[src/rtl/telemetry_uart_tx_if.sv]
// rtl/telemetry_uart_tx_if.sv - snapshot inputs and serial/status outputs of the telemetry transmitter
interface telemetry_uart_tx_if;
  logic        send;
  logic [15:0] pitch;
  logic [15:0] roll;
  logic [15:0] yaw;
  logic [15:0] height;
  logic [7:0]  status;
  logic        TxD;
  logic        busy;
  logic        done;
  logic [7:0]  drop_count;

  modport master (
    output send, pitch, roll, yaw, height, status,
    input  TxD, busy, done, drop_count
  );

  modport slave (
    input  send, pitch, roll, yaw, height, status,
    output TxD, busy, done, drop_count
  );
endinterface

[src/rtl/telemetry_uart_tx.sv]
// rtl/telemetry_uart_tx.sv - 11-byte checksummed telemetry packet serialiser, 8N1 LSB first
// Optional even-parity bit per byte when TELEM_PARITY_EN is defined.
module telemetry_uart_tx #(
  parameter int          CLK_FREQ = 50000000,
  parameter int          BAUD     = 115200,
  parameter logic [7:0]  HEADER   = 8'hA5
) (
  input  logic clk,
  input  logic rst_n,
  telemetry_uart_tx_if.slave bus
);

  localparam int BIT_DIV = CLK_FREQ / BAUD;
  localparam int CNT_W   = (BIT_DIV > 1) ? $clog2(BIT_DIV) : 1;
  localparam logic [CNT_W-1:0] BIT_LAST  = CNT_W'(BIT_DIV - 1);
  localparam logic [3:0]       LAST_BYTE = 4'd10;

  typedef enum logic [2:0] {
    IDLE,
    START,
    DATA,
`ifdef TELEM_PARITY_EN
    PARITY,
`endif
    STOP
  } state_t;

  state_t           state;
  state_t           state_next;
  logic [CNT_W-1:0] baud_cnt;
  logic [2:0]       bit_idx;
  logic [3:0]       byte_idx;
  logic [7:0]       csum;
  logic [15:0]      snap_pitch;
  logic [15:0]      snap_roll;
  logic [15:0]      snap_yaw;
  logic [15:0]      snap_height;
  logic [7:0]       snap_status;
  logic [7:0]       drop_q;
  logic [7:0]       cur_byte;
  logic             bit_end;
  logic             accept;
  logic             busy_c;
  logic             done_c;
  logic             txd_c;

  assign bit_end = (baud_cnt == BIT_LAST);

  // Byte 10 is the running sum, complete by the time its start bit begins.
  always_comb begin
    cur_byte = csum;
    case (byte_idx)
      4'd0:    cur_byte = HEADER;
      4'd1:    cur_byte = snap_pitch[15:8];
      4'd2:    cur_byte = snap_pitch[7:0];
      4'd3:    cur_byte = snap_roll[15:8];
      4'd4:    cur_byte = snap_roll[7:0];
      4'd5:    cur_byte = snap_yaw[15:8];
      4'd6:    cur_byte = snap_yaw[7:0];
      4'd7:    cur_byte = snap_height[15:8];
      4'd8:    cur_byte = snap_height[7:0];
      4'd9:    cur_byte = snap_status;
      default: cur_byte = csum;
    endcase
  end

  always_comb begin
    state_next = state;
    done_c     = 1'b0;
    txd_c      = 1'b1;
    case (state)
      IDLE: txd_c = 1'b1;
      START: begin
        txd_c = 1'b0;
        if (bit_end) state_next = DATA;
      end
      DATA: begin
        txd_c = cur_byte[bit_idx];
        if (bit_end && bit_idx == 3'd7) begin
`ifdef TELEM_PARITY_EN
          state_next = PARITY;
`else
          state_next = STOP;
`endif
        end
      end
`ifdef TELEM_PARITY_EN
      PARITY: begin
        txd_c = ^cur_byte;
        if (bit_end) state_next = STOP;
      end
`endif
      STOP: begin
        txd_c = 1'b1;
        if (bit_end) begin
          if (byte_idx != LAST_BYTE) begin
            state_next = START;
          end else begin
            done_c     = 1'b1;
            state_next = IDLE;
          end
        end
      end
      default: state_next = IDLE;
    endcase
    // The final stop-bit cycle already counts as free so packets can run back to back.
    busy_c = (state != IDLE) && !done_c;
    accept = bus.send && !busy_c;
    if (accept) state_next = START;
  end

  always_ff @(posedge clk or posedge rst_n) begin
    if (rst_n) state <= IDLE;
    else       state <= state_next;
  end

  always_ff @(posedge clk or posedge rst_n) begin
    if (rst_n) begin
      baud_cnt    <= '0;
      bit_idx     <= '0;
      byte_idx    <= '0;
      csum        <= '0;
      snap_pitch  <= '0;
      snap_roll   <= '0;
      snap_yaw    <= '0;
      snap_height <= '0;
      snap_status <= '0;
      drop_q      <= '0;
    end else begin
      if (bus.send && busy_c && drop_q != 8'hFF) drop_q <= drop_q + 8'd1;
      if (accept) begin
        snap_pitch  <= bus.pitch;
        snap_roll   <= bus.roll;
        snap_yaw    <= bus.yaw;
        snap_height <= bus.height;
        snap_status <= bus.status;
        baud_cnt    <= '0;
        bit_idx     <= '0;
        byte_idx    <= '0;
        csum        <= '0;
      end else if (state != IDLE) begin
        if (bit_end) begin
          baud_cnt <= '0;
          if (state == DATA) bit_idx <= bit_idx + 3'd1;
          if (state == STOP && byte_idx != LAST_BYTE) begin
            byte_idx <= byte_idx + 4'd1;
            csum     <= csum + cur_byte;
          end
        end else begin
          baud_cnt <= baud_cnt + 1'b1;
        end
      end
    end
  end

  assign bus.TxD        = txd_c;
  assign bus.busy       = busy_c;
  assign bus.done       = done_c;
  assign bus.drop_count = drop_q;

endmodule

[src/flat_wrapper.sv]
// flat-port wrapper written by rule: the top's interface ports become plain ports
module telemetry_uart_tx_flat 
#(
  parameter int          CLK_FREQ = 50000000,
  parameter int          BAUD     = 115200,
  parameter logic [7:0]  HEADER   = 8'hA5
)
  (clk, rst_n, bus_send, bus_pitch, bus_roll, bus_yaw, bus_height, bus_status, bus_TxD, bus_busy, bus_done, bus_drop_count);
  telemetry_uart_tx_if bus_i ();
  input  logic clk;
  input  logic rst_n;
  input wire logic [$bits(bus_i.send)-1:0] bus_send;
  input wire logic [$bits(bus_i.pitch)-1:0] bus_pitch;
  input wire logic [$bits(bus_i.roll)-1:0] bus_roll;
  input wire logic [$bits(bus_i.yaw)-1:0] bus_yaw;
  input wire logic [$bits(bus_i.height)-1:0] bus_height;
  input wire logic [$bits(bus_i.status)-1:0] bus_status;
  output wire logic [$bits(bus_i.TxD)-1:0] bus_TxD;
  output wire logic [$bits(bus_i.busy)-1:0] bus_busy;
  output wire logic [$bits(bus_i.done)-1:0] bus_done;
  output wire logic [$bits(bus_i.drop_count)-1:0] bus_drop_count;
  assign bus_i.send = bus_send;
  assign bus_i.pitch = bus_pitch;
  assign bus_i.roll = bus_roll;
  assign bus_i.yaw = bus_yaw;
  assign bus_i.height = bus_height;
  assign bus_i.status = bus_status;
  assign bus_TxD = bus_i.TxD;
  assign bus_busy = bus_i.busy;
  assign bus_done = bus_i.done;
  assign bus_drop_count = bus_i.drop_count;
  telemetry_uart_tx #(.CLK_FREQ(CLK_FREQ), .BAUD(BAUD), .HEADER(HEADER)) u_core (.clk(clk), .rst_n(rst_n), .bus(bus_i));
endmodule
[config.mk]
export PLATFORM = asap7
export DESIGN_NAME = telemetry_uart_tx_flat
export DESIGN_NICKNAME = d
export VERILOG_FILES = /design/src/rtl/telemetry_uart_tx_if.sv /design/src/rtl/telemetry_uart_tx.sv /design/src/flat_wrapper.sv
export SDC_FILE = /design/constraint.sdc
export NUM_CORES = 1
export LEC_CHECK = 0
export ABC_AREA = 1
export BUFFER_PORTS_ARGS = -buffer_cell BUFx2_ASAP7_75t_R
export CORE_UTILIZATION = 35
export CORNER = TC
export CTS_BUF_LIST = BUFx4_ASAP7_75t_R BUFx8_ASAP7_75t_R
export DETAILED_ROUTE_END_ITERATION = 6
export HOLD_SLACK_MARGIN = 15.0
export PLACE_DENSITY = 0.62
export SYNTH_ARGS = -nofsm -noshare
export SYNTH_HDL_FRONTEND = slang
export SYNTH_SLANG_ARGS = --single-unit
[constraint.sdc]
# times in ps, capacitances in fF
create_clock -name clk -period 370 [get_ports clk]
set_input_delay 55.5 -clock clk [delete_from_list [all_inputs] [get_ports clk]]
set_output_delay 55.5 -clock clk [all_outputs]
set_load 0.5 [all_outputs]
==> results of run 1 <==
[cell usage after synthesis (all sizes together)]
cell type,count,area share [%]
AOI21,18,2.1
OA22,1,0.15
AOI211,3,0.52
DFFASRHQN,106,40
AO32,2,0.23
OA211,1,0.12
OAI22,2,0.29
TIEHI,1,0.044
AND4,3,0.31
OAI21,31,3.6
INV,121,5.6
OR4,1,0.10
AND2,18,1.7
XOR2,13,2.1
AOI221,2,0.41
OR2,1,0.087
AO22,4,0.52
NAND2,84,8.2
XNOR2,1,0.16
OA21,13,1.3
OR3,8,0.70
NOR3,15,2.4
NAND3,21,3.4
AND5,1,0.12
AO21,90,7.9
BUF,30,3.0
AND3,73,6.4
AOI22,3,0.44
NOR2,85,8.2
[logic make-up after synthesis]
| logic type | count (synthesis) |
|---|---|
| xor gates and xnor gates | 14 |
| AOI/OAI and AO/OA | 170 |
| other | 1 |
| buffers and inverters | 151 |
| DFF | 106 |
| and+or+nand+nor | 310 |
[metal layers]
| layer | part of all wire (%) | GRT usage, % |
|---|---|---|
| M2 | 38 | 18.3 |
| M3 | 53 | 17.2 |
| M4 | 6.4 | 1.71 |
| M5 | 3.1 | 2.38 |
| M6 | 0 | 0 |
| M7 | 0 | 0 |
[registers in the layout, summed over array words and instances (netlist names)]
register / flops
u_core.snap_roll: 16
u_core.baud_cnt: 9
u_core.bus.drop_count: 8
u_core.bit_idx: 3
u_core.csum: 8
u_core.snap_status: 8
u_core.state: 2
u_core.byte_idx: 4
u_core.snap_pitch: 16
u_core.snap_height: 16
u_core.snap_yaw: 16
[final timing paths]
path	endpoint	slack, ps	depth (start not counted)
hold / removal	u_core.bus.drop_count[5]	18	3
min in group clk	u_core.snap_yaw[14]	20	3
max in group asynchronous	u_core.snap_yaw[3]	224	4
setup / recovery	bus_TxD	-91	12
setup reg to reg	u_core.byte_idx[3]	-28	15
hold reg to reg	u_core.snap_roll[7]	70	2
[power by group]
part	total, mW	internal (mW)	switching (mW)
Clock	0.173	0.0565	0.117
Sequential	0.244	0.236	0.00857
Combinational	0.102	0.0545	0.0474
Total	0.519	0.347	0.173
[through the flow]
| step | setup WS [ps] | std cells | hold slack (ps) |
|---|---|---|---|
| 5_1_grt | -109 | 1270 | 15.2 |
| 3_3_place_gp | -13.9 | 1135 | 72.1 |
| 6_report | -91.0 | 1270 | 18.1 |
| 2_1_floorplan | 0.478 | 857 | 63.4 |
| 4_1_cts | -93.9 | 1236 | 15.9 |
| 3_5_place_dp | -17.8 | 1135 | 70.9 |
[worst max-delay path, cell delays in order (launching register included)]
cell and delay (ps):
DFFASRHQNx1 64, BUFx6f 26, INVx8 8, NAND2x2 18, BUFx6f 24, NOR2x2 27, BUFx3 27, AO22x2 22
AOI221x1 22, AOI22x1 31, AOI211x1 25, OAI21x1 19, BUFx3 20
[what timing repair did]
item,CTS,global route
setup endpoints to repair,7,86
pin swaps,11,18
hold endpoints to repair,87,13
hold buffers,73,13
setup buffers,10,16
cloned,2,7
gates resized for setup,27,32
[area by class of cell]
class / count / share of cell area (%)
clock inverters: 6 / 0.515
flip-flops and latches: 106 / 29.6
inverters: 121 / 4.16
well taps: 124 / 2.66
repair buffers: 303 / 20.7
clock buffers: 10 / 0.751
tie cells: 106 / 3.41
multi-input cells: 494 / 38.2
==> results.yml, run 1 <==
place:
  placed_cell_area_um2: 122
  dp_hpwl_um: 1880
  place.gp.congestion: 0.622
  portBuffers: 85
logic_synthesis:
  yosys.area_share.adder_pct: 0
  ys_seq_area_share_pct: 40.1
  synthXorXnorAreaFrac_pct: 2.25
  synthesis.area_um2: 100
  synth_warnings: 1
  yosysUniqueCellTypes: 40
  syn_area_per_cell_um2: 0.133
  yosys.area_share.simple_pct: 31.5
  synth_comb_area_leader: "simple AND/OR/NAND/NOR gates"
  synth_compound_area_share_pct: 17.6
  synthCells: 752
  ys_ff_latch: 106
clock_tree:
  cts_buffers: 9
  htree_levels: 3
  clk_path_buf_depth: 2
  root_buffer: "BUFx4"
  clock_latency_ps: 71
  cts_tree: "done"
  clk_pin_slew_ps: 32
  cts.sinks: 106
setup_path:
  cp-start-kind: "register"
  worstReg2RegStart: "u_core.byte_idx[2]"
  setup.worst_path.end_class: "output pin"
  path_class: "reg -> out"
  cp.arrival_ps: 406
  path_max_fanout: 8
  cp.required_ps: 315
  cp-startpoint: "u_core.byte_idx[2]"
power:
  power_density_mw_per_mm2: 3820
  peakVddDrop_uv: 2070
  cellLeakagePower_nw: 138
  finalPower_mw: 0.519
job:
  drv_cap: 0
route:
  drt_iter0_markers: 138
  antenna_left: 0
  drt_wl_total_um: 2450
  dr.pass1.iters: 4
  routed_via_density: 6.28
  wl_m3_um: 1290
  dr_wl_m4_um: 156
  drc: 0
  wl_per_cell_um: 1.93
  wl_m2_um: 929
  vias: 7973
global_routing:
  grt_usage_pct: 8.15
  grt_overflow: 0
  grt_max_degree: 54
  grt_pass1_wl_um: 3670
  grt_pass1_vias: 7096
sta:
  fin_skew_ps: 5.34
  setup_slack_ps: -91.0
  hold_violations: 0
  max_clock_freq_mhz: 2170
  tightest_slew_ps: 168
  rsz0062_at_grt: "true"
  relSlewSlack_pct: 47.5
  maxSlewViolCount: 0
  post-route-min-period_ps: 461
  setup_viol: 91
  tns_ps: -1272
  finalCritPeriodShare_pct: 125
layout:
  antennaDiodeCount: 0
  fin_area_um2: 136
  multi_input_area_um2: 52.0
  mostFrequentLayoutCell: "BUFx2"
  syn_to_final_growth_pct: 35.7
  fill_cells: 1428
  drive_above_1_share_pct: 36.4
  seq_area_um2: 40.2
  final_cell_mix: "BUFx2 (170), INVx1 (108), DFFASRHQNx1 (106), TIEHIx1 (106), BUFx3 (91)"
  fin_nets: 1216
  utilization_pct: 48.2
floorplanning:
  die_width_um: 18.9
  rows: 62
  start_util_pct: 35.5
  core_area_um2: 282
  die_area_um2: 358
  die_y_um: 18.9
  io_pins: 86
worst_hold_path:
  hp-class: "in -> async"
status:
  violations: "setup timing"
  status: "complete, but fails checks"
No activity file was read; power rests on OpenSTA's default activity.
==> run 2: changes to the inputs <==
CELL_PAD_IN_SITES_DETAIL_PLACEMENT = 1   (was default)
CELL_PAD_IN_SITES_GLOBAL_PLACEMENT = 1   (was default)
PLACE_DENSITY = 0.7   (was 0.62)
clock period = 590 ps   (was 370 ps; I/O delays follow)
==> run 2 against run 1 <==
  * The flow now finishes without violations
  * Worst hold slack gained 13 ps
  * Clock-buffer cell count fell by 1
  * Utilization down 7.3 points
  * Global-route usage shrank 0.53 points
  * Combinational power is 48% lower
  * Final cell count is 16% lower
  * Sequential share of layout area increased by 5.3 points
  * Sequential cell count stayed put
  * Sequential power fell by 37%
  * Die area did not move
==> results.yml, run 2 (same netlist as run 1, synthesis figures left out) <==
sta:
  setup_viol: 0
  tns_ps: 0
  post-route-min-period_ps: 565
  hold_ws_ps: 30.6
  rsz0062_at_grt: "false"
  relSlewSlack_pct: 36.3
  hold_violations: 0
  maxSlewViolCount: 0
  tightest_slew_ps: 204
  max_clock_freq_mhz: 1770
  fin_skew_ps: 8.78
  finalCritPeriodShare_pct: 95.8
setup_path:
  cp-start-kind: "register"
  cp.required_ps: 501
  cp.arrival_ps: 476
  setup.worst_path.end_class: "output pin"
  rrSetupSlack_ps: 135
  r2r_end: "u_core.bus.drop_count[3]"
  reg2regPathDepth: 11
  path_max_fanout: 9
  path_class: "reg -> out"
  worstReg2RegStart: "u_core.byte_idx[0]"
clock_tree:
  clk_path_buf_depth: 2
  clk_pin_slew_ps: 37
  root_buffer: "BUFx4"
  clock_latency_ps: 74
  cts_tree: "done"
  cts.sinks: 106
  cts_hold_buffers: 0
  htree_levels: 3
  cts_buffers: 9
  ctsResizeCount: 0
status:
  status: "finished clean"
route:
  antenna_left: 0
  wl_per_cell_um: 2.08
  dr.pass1.iters: 4
  routed_via_density: 6.49
  vias: 6881
  drc: 0
  drt_wl_total_um: 2210
  drt_iter0_markers: 133
layout:
  fill_cells: 1813
  drive_above_1_share_pct: 21.2
  fin_cells: 1061
  fin_nets: 1007
  final_cell_mix: "INVx1 (109), DFFASRHQNx1 (106), TIEHIx1 (106)"
  syn_to_final_growth_pct: 15.1
  antennaDiodeCount: 0
  mostFrequentLayoutCell: "INVx1"
job:
  drv_cap: 0
place:
  place.gp.congestion: 0.559
  post-place-cells: 1041
  dp_hpwl_um: 1770
  portBuffers: 85
floorplanning:
  rows: 62
  die_width_um: 18.9
  io_pins: 86
  core_area_um2: 282
  start_util_pct: 35.5
  die_y_um: 18.9
  die_area_um2: 358
global_routing:
  grt_max_degree: 59
  grt_pass1_wl_um: 3480
  grt_pass1_vias: 6804
  grt_usage_pct: 7.62
  grt_overflow: 0
power:
  peakVddDrop_uv: 1700
  power_density_mw_per_mm2: 2900
  cellLeakagePower_nw: 93.5
worst_hold_path:
  min_from: "bus_pitch[4]"
  min_to: "u_core.snap_pitch[4]"
  whs_path_depth: 2
  hp-class: "in -> reg"
run 2: cell types whose count changed in the layout (fill, tap and decap cells not counted), moves of 3 or more:
| cell | delta |
|---|---|
| NAND2x1 | +4 |
| CKINVDCx8 | +3 |
| BUFx12f | -13 |
| BUFx2 | -85 |
| BUFx6f | -21 |
| NAND2x2 | -4 |
| BUFx3 | -85 |
| INVx3 | -4 |
run 2: worst max-delay path by stage:
stage,start,end,slack (ps),cells past startpoint
after floorplan,u_core.byte_idx[2],bus_TxD,184,13
after global placement,u_core.byte_idx[1],bus_TxD,112,13
after detailed placement,u_core.byte_idx[2],bus_TxD,105,13
after CTS,u_core.byte_idx[2],bus_TxD,18,13
after global routing,u_core.byte_idx[0],bus_TxD,0.2,13
final,u_core.byte_idx[0],bus_TxD,25,13
run 2: per-stage QoR:
step | setup WS, ps | power (mW) | util, % | cell area [um^2]
after floorplan | 184 | 0.192 | - | 105
after global placement | 112 | 0.211 | 39.8 | 112
after detailed placement | 105 | 0.212 | 39.8 | 112
after CTS | 17.8 | 0.339 | 40.7 | 115
after global routing | 0.184 | 0.348 | 40.9 | 115
final | 25.0 | 0.335 | 40.9 | 115
run 2: where the power goes:
| group | switching [mW] | internal, mW | total (mW) |
|---|---|---|---|
| clock network | 0.0892 | 0.0394 | 0.129 |
| registers | 0.00554 | 0.148 | 0.153 |
| logic | 0.0267 | 0.0264 | 0.0531 |
| total | 0.121 | 0.213 | 0.335 |
run 2: layer usage:
layer	vias up	routed length [um]	GRT usage [%]	part of all wire [%]
M7	-	0	0	0
M6	0	0	0	0
M5	0	68	2.08	3.1
M4	63	99	1.71	4.5
M3	239	1130	16.1	51
M2	3900	907	17.2	41
M1	2679	-	-	-
run 2: critical path: stages (launching register included):
cell	delay [ps]
DFFASRHQNx1	109
NOR2x2	47
INVx3	20
NOR2x2	22
NAND2x1	14
NAND2x1	21
NOR2x1	23
INVx2	17
NOR3x1	24
OR3x1	36
AOI21x1	14
AOI211x1	15
OAI21x1	18
BUFx2	22
run 2: layout make-up:
| class | count | area (um^2) | area share (%) |
|---|---|---|---|
| Inverter | 121 | 5.61 | 4.86 |
| Tie cell | 106 | 4.64 | 4.02 |
| Timing Repair Buffer | 94 | 7.22 | 6.25 |
| Clock buffer | 9 | 0.919 | 0.796 |
| Multi-Input combinational cell | 494 | 51.5 | 44.6 |
| Clock inverter | 7 | 1.74 | 1.50 |
| Sequential cell | 106 | 40.2 | 34.8 |
| Tap cell | 124 | 3.62 | 3.13 |
run 2: repair_timing:
action,CTS,global route
hold endpoints to repair,0,0
setup buffers,0,4
setup endpoints to repair,0,1
==> run 3: changes to the inputs <==
MAX_ROUTING_LAYER = M5   (was default)
clock period = 660 ps   (was 590 ps; I/O delays follow)
==> run 3 against run 2 <==
  * First-iteration DRC count rose by 1.5%
  * Sequential cell count did not move
  * Worst hold slack improved by 13 ps
  * Register-to-register slack improved by 76 ps
  * Sequential share of layout area rose by 0.50 points
  * Critical endpoint unchanged
  * Largest cell class unchanged
==> results.yml, run 3 (same netlist as run 1, synthesis figures left out) <==
clock_tree:
  postCtsSetupBuffers: 0
  cts.sinks: 106
  clk_pin_slew_ps: 33
  cts_hold_buffers: 0
  htree_levels: 3
  cts_tree: "done"
  cts_buffers: 9
  clk_path_buf_depth: 2
  ctsResizeCount: 0
  root_buffer: "BUFx4"
  clock_latency_ps: 70
sta:
  fin_skew_ps: 5.92
  tightest_slew_ps: 240
  max_clock_freq_mhz: 1750
  hold_violations: 0
  maxSlewViolCount: 0
  setup_viol: 0
  relSlewSlack_pct: 25.0
  finalCritPeriodShare_pct: 86.7
  rsz0062_at_grt: "false"
  tns_ps: 0
  post-route-min-period_ps: 572
route:
  drt_wl_total_um: 2220
  antenna_left: 0
  vias: 6876
  routed_via_density: 6.51
  drc: 0
  wl_per_cell_um: 2.10
  drt_iter0_markers: 135
  dr.pass1.iters: 4
place:
  dp_hpwl_um: 1780
  place.gp.congestion: 0.631
  placed_cell_area_um2: 112
  portBuffers: 85
floorplanning:
  rows: 62
  start_util_pct: 35.5
  die_y_um: 18.9
  io_pins: 86
  core_area_um2: 282
  die_width_um: 18.9
  die_area_um2: 358
global_routing:
  grt_overflow: 0
  grt_usage_pct: 10.1
  grt_pass1_wl_um: 3520
  grt_max_degree: 65
  grt_pass1_vias: 6651
status:
  status: "finished clean"
layout:
  syn_to_final_growth_pct: 13.5
  final_cell_mix: "INVx1 (109), DFFASRHQNx1 (106), TIEHIx1 (106)"
  seq_area_um2: 40.2
  multi_input_area_um2: 51.5
  utilization_pct: 40.3
  drive_above_1_share_pct: 20.9
  mostFrequentLayoutCell: "INVx1"
  fill_cells: 1808
  fin_area_um2: 114
  fin_nets: 1003
  antennaDiodeCount: 0
setup_path:
  setup.worst_path.end_class: "output pin"
  rrSetupSlack_ps: 211
  cp-startpoint: "u_core.byte_idx[2]"
  cp.arrival_ps: 473
  cp-start-kind: "register"
  endpoint: "bus_TxD"
  worstReg2RegStart: "u_core.byte_idx[0]"
  path_max_fanout: 7
  cp.required_ps: 561
  crit_chain: "INVx8 -> NAND2x2 -> NOR2x2 -> NAND2x1 -> NAND2x1 -> NOR2x1 -> INVx2 -> NOR3x1 -> OR3x1 -> AOI21x1 -> AOI211x1 -> OAI21x1 -> BUFx2"
  critPathMaxStageDelay_ps: 112
  path_class: "reg -> out"
  path_delay_family: "simple AND/OR/NAND/NOR gates"
  critical_path_depth: 13
  crit_slowest_cell: "DFFASRHQNx1"
  reg2regPathDepth: 11
  critPathBufInv: 3
  crit_top_cell: "NAND2x1"
  r2r_end: "u_core.bus.drop_count[3]"
worst_hold_path:
  whs_path_depth: 2
  hp-class: "in -> reg"
power:
  cellLeakagePower_nw: 91.4
  power_density_mw_per_mm2: 2500
  peakVddDrop_uv: 886
job:
  drv_cap: 0
## run 3: cell types whose count changed in the layout (fill, tap and decap cells not counted), sizes merged
cell	change
INV	+3
BUF	-3
CKINVDC	-4
## run 3: final cells by class
type / count / share of cell area [%]
well taps: 124 / 3.18
inverters: 121 / 4.94
clock buffers: 10 / 0.961
flip-flops and latches: 106 / 35.3
clock inverters: 6 / 0.436
tie cells: 106 / 4.08
repair buffers: 90 / 5.83
multi-input cells: 494 / 45.3
## run 3: worst min path at each step
stage / from / end / slack (ps)
finish: bus_roll[8] / u_core.snap_roll[8] / 44
global route: bus_roll[8] / u_core.snap_roll[8] / 39
CTS: bus_roll[8] / u_core.snap_roll[8] / 42
detailed placement: u_core.csum[3] / u_core.csum[3] / 72
global placement: u_core.snap_height[15] / u_core.snap_height[15] / 71
floorplan: u_core.csum[3] / u_core.csum[3] / 66
## run 3: through the flow
| stage | cells | setup slack [ps] | total power [mW] | hold slack [ps] |
|---|---|---|---|---|
| 3_5_place_dp | 1041 | 165 | 0.189 | 71.5 |
| 5_1_grt | 1057 | 62.8 | 0.295 | 38.9 |
| 2_1_floorplan | 857 | 244 | 0.171 | 66.1 |
| 6_report | 1057 | 87.8 | 0.284 | 44.0 |
| 4_1_cts | 1057 | 83.4 | 0.287 | 42.4 |
| 3_3_place_gp | 1041 | 170 | 0.189 | 70.9 |
## run 3: power by group
group / leakage (nW) / internal [mW] / switching [mW] / total, mW
Clock: 1.88 / 0.0340 / 0.0655 / 0.0995
Sequential: 16.9 / 0.132 / 0.00488 / 0.137
Combinational: 72.7 / 0.0234 / 0.0239 / 0.0474
Total: 91.4 / 0.190 / 0.0942 / 0.284
## run 3: routing by layer
metal / track usage, % / up-vias / routed length, um
M5: 1.94 / 0 / 58
M3: 16.2 / 210 / 1150
M6: - / 0 / 0
M2: 17.8 / 3934 / 918
M1: - / 2671 / -
M7: - / - / 0
M4: 1.59 / 61 / 94
